--- src/rtl/ladybird_debug_injector.sv ---
// Debug instruction injector: expands abstract register/memory commands into
// short RV32I sequences, feeds them to the core one at a time, returns results.
module ladybird_debug_injector #(
  parameter logic [4:0] SCRATCH0 = 5'd5,
  parameter logic [4:0] SCRATCH1 = 5'd6
) (
  input  logic        clk,
  input  logic        reset,
  input  logic        cmd_valid,
  output logic        cmd_ready,
  input  logic [1:0]  cmd_op,
  input  logic [4:0]  cmd_regno,
  input  logic [31:0] cmd_addr,
  input  logic [31:0] cmd_data,
  output logic        inst_valid,
  input  logic        inst_ready,
  output logic [31:0] inst_data,
  input  logic        inst_done,
  input  logic        inst_fault,
  input  logic [31:0] inst_result,
  output logic        resp_valid,
  output logic [31:0] resp_data,
  output logic        resp_err,
  output logic        busy
);

  typedef enum logic [1:0] {S_IDLE, S_ISSUE, S_WAIT, S_RESP} state_t;
  typedef enum logic [1:0] {OP_RREAD, OP_RWRITE, OP_MREAD, OP_MWRITE} op_t;

  function automatic logic [31:0] f_lui(input logic [4:0] rd, input logic [19:0] imm);
    return {imm, rd, 7'b0110111};
  endfunction

  function automatic logic [31:0] f_addi(input logic [4:0] rd, input logic [4:0] rs1,
                                         input logic [11:0] imm);
    return {imm, rs1, 3'b000, rd, 7'b0010011};
  endfunction

  function automatic logic [31:0] f_lb(input logic [4:0] rd, input logic [4:0] rs1,
                                       input logic [11:0] imm);
    return {imm, rs1, 3'b000, rd, 7'b0000011};
  endfunction

  function automatic logic [31:0] f_sb(input logic [4:0] rs2, input logic [4:0] rs1,
                                       input logic [11:0] imm);
    return {imm[11:5], rs2, rs1, 3'b000, imm[4:0], 7'b0100011};
  endfunction

  // Upper part rounded so that the sign-extended 12-bit low part adds back exactly.
  function automatic logic [19:0] f_hi(input logic [31:0] v);
    logic [31:0] s;
    s = v + 32'h0000_0800;
    return s[31:12];
  endfunction

  state_t      state_q, state_d;
  op_t         op_q, op_d;
  logic [4:0]  regno_q, regno_d;
  logic [31:0] addr_q, addr_d;
  logic [31:0] data_q, data_d;
  logic [1:0]  step_q, step_d;
  logic [31:0] rdata_q, rdata_d;
  logic        err_q, err_d;

  logic [31:0] seq_word;
  logic [1:0]  last_step;
  logic        is_read;

  always_comb begin
    seq_word = 32'h0;
    case (op_q)
      OP_RREAD:  seq_word = f_addi(5'd0, regno_q, 12'h000);
      OP_RWRITE: seq_word = (step_q == 2'd0) ? f_lui(regno_q, f_hi(data_q))
                                             : f_addi(regno_q, regno_q, data_q[11:0]);
      OP_MREAD: begin
        case (step_q)
          2'd0:    seq_word = f_lui(SCRATCH0, f_hi(addr_q));
          2'd1:    seq_word = f_lb(SCRATCH0, SCRATCH0, addr_q[11:0]);
          default: seq_word = f_addi(5'd0, SCRATCH0, 12'h000);
        endcase
      end
      OP_MWRITE: begin
        case (step_q)
          2'd0:    seq_word = f_lui(SCRATCH0, f_hi(addr_q));
          2'd1:    seq_word = f_addi(SCRATCH1, 5'd0, {4'b0000, data_q[7:0]});
          default: seq_word = f_sb(SCRATCH1, SCRATCH0, addr_q[11:0]);
        endcase
      end
      default: seq_word = 32'h0;
    endcase
  end

  assign last_step = (op_q == OP_RREAD) ? 2'd0 : (op_q == OP_RWRITE) ? 2'd1 : 2'd2;
  assign is_read   = (op_q == OP_RREAD) || (op_q == OP_MREAD);

  always_comb begin
    state_d = state_q;
    op_d    = op_q;
    regno_d = regno_q;
    addr_d  = addr_q;
    data_d  = data_q;
    step_d  = step_q;
    rdata_d = rdata_q;
    err_d   = err_q;
    case (state_q)
      S_IDLE: begin
        if (cmd_valid) begin
          op_d    = op_t'(cmd_op);
          regno_d = cmd_regno;
          addr_d  = cmd_addr;
          data_d  = cmd_data;
          step_d  = 2'd0;
          rdata_d = 32'h0;
          err_d   = 1'b0;
          state_d = S_ISSUE;
        end
      end
      S_ISSUE: if (inst_ready) state_d = S_WAIT;
      // A fault aborts the remaining steps; the response still goes out.
      S_WAIT: begin
        if (inst_done) begin
          if (inst_fault) begin
            err_d   = 1'b1;
            state_d = S_RESP;
          end else if (step_q == last_step) begin
            if (is_read) rdata_d = inst_result;
            state_d = S_RESP;
          end else begin
            step_d  = step_q + 2'd1;
            state_d = S_ISSUE;
          end
        end
      end
      S_RESP:  state_d = S_IDLE;
      default: state_d = S_IDLE;
    endcase
  end

  always_ff @(posedge clk) begin
    if (reset) begin
      state_q <= S_IDLE;
      op_q    <= OP_RREAD;
      regno_q <= 5'd0;
      addr_q  <= 32'h0;
      data_q  <= 32'h0;
      step_q  <= 2'd0;
      rdata_q <= 32'h0;
      err_q   <= 1'b0;
    end else begin
      state_q <= state_d;
      op_q    <= op_d;
      regno_q <= regno_d;
      addr_q  <= addr_d;
      data_q  <= data_d;
      step_q  <= step_d;
      rdata_q <= rdata_d;
      err_q   <= err_d;
    end
  end

  assign cmd_ready  = (state_q == S_IDLE);
  assign inst_valid = (state_q == S_ISSUE);
  assign inst_data  = (state_q == S_ISSUE) ? seq_word : 32'h0;
  assign resp_valid = (state_q == S_RESP);
  assign resp_data  = (state_q == S_RESP) ? rdata_q : 32'h0;
  assign resp_err   = (state_q == S_RESP) && err_q;
  assign busy       = (state_q != S_IDLE);

endmodule

--- config.mk ---
export PLATFORM = ihp-sg13g2
export DESIGN_NAME = ladybird_debug_injector
export DESIGN_NICKNAME = d
export VERILOG_FILES = /design/src/rtl/ladybird_debug_injector.sv
export SDC_FILE = /design/constraint.sdc
export NUM_CORES = 1
export LEC_CHECK = 0
export ABC_AREA = 1
export BUFFER_PORTS_ARGS = -buffer_cell sg13g2_buf_4
export CAP_MARGIN = 25
export CORE_MARGIN = 22
export CORE_UTILIZATION = 55
export CTS_BUF_LIST = sg13g2_buf_8
export DETAILED_ROUTE_END_ITERATION = 16
export GPL_ROUTABILITY_DRIVEN = 0
export PLACE_DENSITY = 0.83
export SETUP_SLACK_MARGIN = 0.4
export SLEW_MARGIN = 20
export SYNTH_ARGS = -nofsm -noshare
export SYNTH_HDL_FRONTEND = slang
export SYNTH_SLANG_ARGS = --single-unit
--- constraint.sdc ---
create_clock -name clk -period 1.9 [get_ports clk]
set_input_delay 0.095 -clock clk [delete_from_list [all_inputs] [get_ports clk]]
set_output_delay 0.095 -clock clk [all_outputs]
set_load 0.02 [all_outputs]
**Word-level counts from Yosys, hierarchy flattened**

Index checks and enable logic that the tools add are counted.

- Word-level logic and storage cells: 68
- Flip-flop bits (word level): 108
- Output and inout bits: 69

- Equality and inequality tests: 16
- Reduce and logical (&&, ||, !) cells: 12
- Add/sub/neg operators: 3
- Muxes and demuxes: 29

Operator list:

| cell | count |
|---|---|
| $mux 32 | 8 |
| $pmux 32 s2 | 3 |
| $pmux 32 s4 | 1 |
| $add 32x12->32 const B | 2 |
| $mux 2 | 11 |
| $ne 2x2->1 const B | 7 |
| $eq 2x2->1 const B | 4 |
| $pmux 2 s4 | 1 |
| $eq 2x1->1 const B | 3 |
| $logic_not 2->1 | 3 |
| $reduce_and 6->1 | 1 |
| $reduce_and 5->1 | 1 |
| $pmux 2 s2 | 1 |
| $reduce_and 4->1 | 1 |
| $reduce_bool 2->1 | 2 |
| $mux 1 | 3 |
| $reduce_and 3->1 | 1 |
| $add 2x1->2 const B | 1 |
| $eq 2x2->1 | 1 |
| $ne 2x1->1 const B | 1 |
| $pmux 1 s2 | 1 |
| $reduce_and 2->1 | 1 |
| $logic_and 1x1->1 | 1 |
| $logic_or 1x1->1 | 1 |

**Longest topological paths before layout**

- Word-level depth: 8
- Mapped depth: 14
- Depth with buffers taken out: 14

**Least setup slack after synthesis**

Ideal clock, no wire load.

- Kind: register to output
- From: reg data_q[11]
- To: out inst_data[30]
- Path slack: 0.050 ns
- Cell stages (with the launch flop): 15
- Data arrival time: 1.755 ns
- Path through: dfrbpq_1 -> nand3_1 -> nor2_2 -> nand4_1 -> nor3_2 -> nand4_1 -> nor3_2 -> nand4_1 -> nor2_2 -> nand2_2 -> nand2_1 -> nand3_1 -> nand2_1 -> a21oi_1 -> nor2_1

- Cells in the longest elaborated chain, start to end: 4

RTL lines:

| what | RTL line | source |
|---|---|---|
| from (decl) | 60 | `logic [31:0] data_q, data_d;` |
| from (signal assigned) | 154 | `data_q <= data_d;` |
| $add 32x12->32 | 52 | `s = v + 32'h0000_0800;` |
| $mux 32 | 73 | `OP_RWRITE: seq_word = (step_q == 2'd0) ? f_lui(regno_q, f_hi(data_q))` |
| $pmux 32 s4 | 71 | `case (op_q)` |
| $mux 32 | 163 | `assign inst_data = (state_q == S_ISSUE) ? seq_word : 32'h0;` |
| to (decl) | 17 | `output logic [31:0] inst_data,` |

No other way between the ends.

**Worst setup path after layout**

- From: reg data_q[13]
- To: out inst_data[30]

Same word-level chain as after synthesis.

==> results.toml <==
[outcome]
status = "finished with violations"
violations = "fanout limit, setup timing"

[power_and_ir_drop]
pwr-share-clk_pct = 17.4
switching_share_pct = 26.6
cellPowerDensity_mw_per_mm2 = 459
p_int_mw = 5.27
p_switching_mw = 1.92
vdd_ir_drop_max_uv = 5770
power.total_mw = 7.19
combinationalPowerShare_pct = 27.2
pwr-share-seq_pct = 55.3
leakage_nw = 331

[synth]
ys_types = 24
synthCells = 777
synth_seq_cells = 108
post_synth.cell_area_avg_um2 = 13.9
syn_area_mm2 = 0.0108
ys_seq_area_share_pct = 48.9
ys_warn_count = 1

[placed_design]
port_buffers = 175
dp_hpwl_mm = 22.4
dp.cells = 1099

[cts]
cts-root-buf = "buf_8"
cts_tree = "built"
clkTransAtPathRegs_ns = 0.04
cts_max_level = 4
cts.sinks = 108
clock_latency_ns = 0.23
clk_path_buf_depth = 2
cts_made_buffers = 17

[worst_setup_path]
required_ns = 1.80
r2r-end = "rdata_q[17]"
reg2reg_setup_slack_ns = 0.47
critPathLaunchType = "flop"
ff2ff_path_depth = 11
crit_path_max_fanout = 3
crit_arrival_ns = 2.16
worst-setup-path-type = "reg -> out"
r2r-start = "step_q[1]"
critPathCaptureType = "output port"

[floorplanning]
coreArea_mm2 = 0.0191
die_w_um = 184
die_h_um = 184
dieArea_mm2 = 0.0339
rows = 36
initial_core_util_pct = 56.7
ios = 178
taps = 0

[global_routing]
grt_max_degree = 17
gr-total-overflow = 0
antenna_found_initial = 0
first_global_vias = 6394
grt_pass1_wl_mm = 42.4
grt_usage_pct = 11.0

[drt]
dr_total_vias = 6424
drc = 0
detail-route-antenna-nets = 0
via_per_inst = 5.48
dr.pass1.iters = 4
avgRoutedWirePerCell_um = 24.1
drt_iter0_drc = 424
drt-total-wl_mm = 28.2

[timing]
skew_ns = 0.00632
rsz0062_at_grt = "true"
final_max_slew_viol_count = 0
slew_headroom_pct = 90.6
worstMarginPinSlew_ns = 0.236
max_freq_mhz = 444
setup_viol = 13
finalHoldViolCount = 0
fanout_violations = 1
postLayoutSetupSlackWorst_ns = -0.351
min_period_over_period_pct = 118
finalCriticalPeriod_ns = 2.25

[finish]
final_core_util_pct = 82.2
nets = 1269
seq_area_mm2 = 0.00530
layout-drive-gt1-share_pct = 25.7
syn2layout_area_growth_pct = 45.0
fill_cells = 796
num_antenna_cells = 0
layout.cells.non_filler = 1173
multi_input_area_mm2 = 0.00471

[worst_hold_path]
hp-class = "in -> reg"
min_from = "inst_result[14]"
min_to = "rdata_q[14]"
whs_path_depth = 3

[job]
maxCapViolations = 0
## stage by stage
stage	hold slack [ns]	setup TNS [ns]	worst slack, ns	instance area (um^2)
after floorplan	0.213	0	0.0741	11600
after global placement	0.275	-0.0164	-0.0164	14500
after detailed placement	0.282	-0.253	-0.141	14500
after CTS	0.0290	-1.27	-0.285	15200
after global routing	0.00916	-5.23	-0.538	15700
final	0.0439	-2.93	-0.351	15700
## cell usage after synthesis
library cell / instances / area share, %
nand2_2: 3 / 0.30
inv_4: 1 / 0.10
dfrbpq_1: 108 / 49
nand2b_1: 4 / 0.34
nor2b_2: 1 / 0.12
nand4_1: 6 / 0.60
a221oi_1: 9 / 1.2
tielo: 1 / 0.067
nor2_2: 4 / 0.40
xnor2_1: 1 / 0.13
a21o_1: 4 / 0.47
nor2b_1: 34 / 2.9
inv_1: 110 / 5.5
nor3_1: 35 / 2.9
tiehi: 1 / 0.067
nor3_2: 7 / 1.1
a21oi_1: 146 / 12
xor2_1: 2 / 0.27
a22oi_1: 12 / 1.2
buf_1: 53 / 3.6
o21ai_1: 83 / 7.0
nand2_1: 46 / 3.1
nand3_1: 28 / 2.3
nor2_1: 78 / 5.2
## cell type report
type                            instances  share of cell area (%)
Multi-Input combinational cell        503                    30.0
Tie cell                              110                    5.09
Sequential cell                       108                    33.8
Timing Repair Buffer                  309                    23.8
Clock buffer                           17                    2.56
Clock inverter                         15                   0.521
Inverter                              111                    4.14
## routing by layer
metal	routed length (um)	global-route usage [%]
Metal3	12100	17.0
Metal5	6	0
Metal2	14700	28.0
Metal4	1420	0.214
## state kept, by name, indices dropped and copies added (netlist names)
signal / count
addr_q: 32
data_q: 32
rdata_q: 32
regno_q: 5
op_q: 2
state_q: 2
step_q: 2
err_q: 1
## cell usage in the layout (no fill, tap or decap), types with 12 or more instances in the layout
master / synthesis / layout
a21oi_2: 0 / 16
nor2b_1: 34 / 33
nor2_1: 78 / 63
nor3_1: 35 / 35
buf_1: 53 / 108
nand2_2: 3 / 14
inv_1: 110 / 109
nor2_2: 4 / 19
buf_4: 0 / 165
nand3_1: 28 / 28
dfrbpq_1: 108 / 101
buf_8: 0 / 33
a21oi_1: 146 / 130
nand2_1: 46 / 35
o21ai_1: 83 / 83
a22oi_1: 12 / 12
tiehi: 1 / 108
buf_2: 0 / 20
inv_2: 0 / 15
## worst max-delay path: stages (launching register included)
cell	delay, ns
dfrbpq_1	0.18
nand3_1	0.13
nor2_2	0.09
nand4_1	0.09
buf_2	0.11
nor3_2	0.15
nand4_1	0.13
buf_2	0.12
nor3_2	0.10
nand4_1	0.11
buf_4	0.11
nor3_2	0.12
nand2_2	0.09
buf_1	0.07
nand3_1	0.04
nand2_1	0.07
a21oi_2	0.08
nor2_2	0.05
buf_8	0.09
## how the worst max path moves through the flow
stage | start | end | slack (ns) | cells past startpoint
3_5_place_dp | data_q[13] | inst_data[31] | -0.14 | 14
3_3_place_gp | data_q[13] | inst_data[31] | -0.02 | 14
4_1_cts | data_q[12] | inst_data[31] | -0.29 | 16
6_report | data_q[13] | inst_data[30] | -0.35 | 18
5_1_grt | addr_q[12] | inst_data[31] | -0.54 | 16
2_1_floorplan | data_q[12] | inst_data[30] | 0.07 | 14
## what timing repair did
item	in CTS	in global routing
hold buffers	0	0
setup buffers	22	20
endpoints found under the setup margin	51	63
resized for setup	31	67
pin swaps	16	33
## power by group through the flow
stage | logic (mW) | clock network, mW | registers [mW]
3_5_place_dp | 1.81 | 0 | 4.00
4_1_cts | 1.87 | 1.27 | 3.97
2_1_floorplan | 1.17 | 0 | 3.94
6_report | 1.96 | 1.25 | 3.98
5_1_grt | 2.17 | 1.35 | 4.01
3_3_place_gp | 1.77 | 0 | 3.99
## logic make-up (layout without fill, tap and decap cells)
group	Yosys count	after routing	synth area share, %
xor+xnor	3	3	0.403
simple gates	246	246	19.3
other cells	2	110	0.134
buf+inv	164	452	9.19
flops	108	108	48.9
compound gates	254	254	22.1
Note: power is estimated with default switching activity, not from simulation.
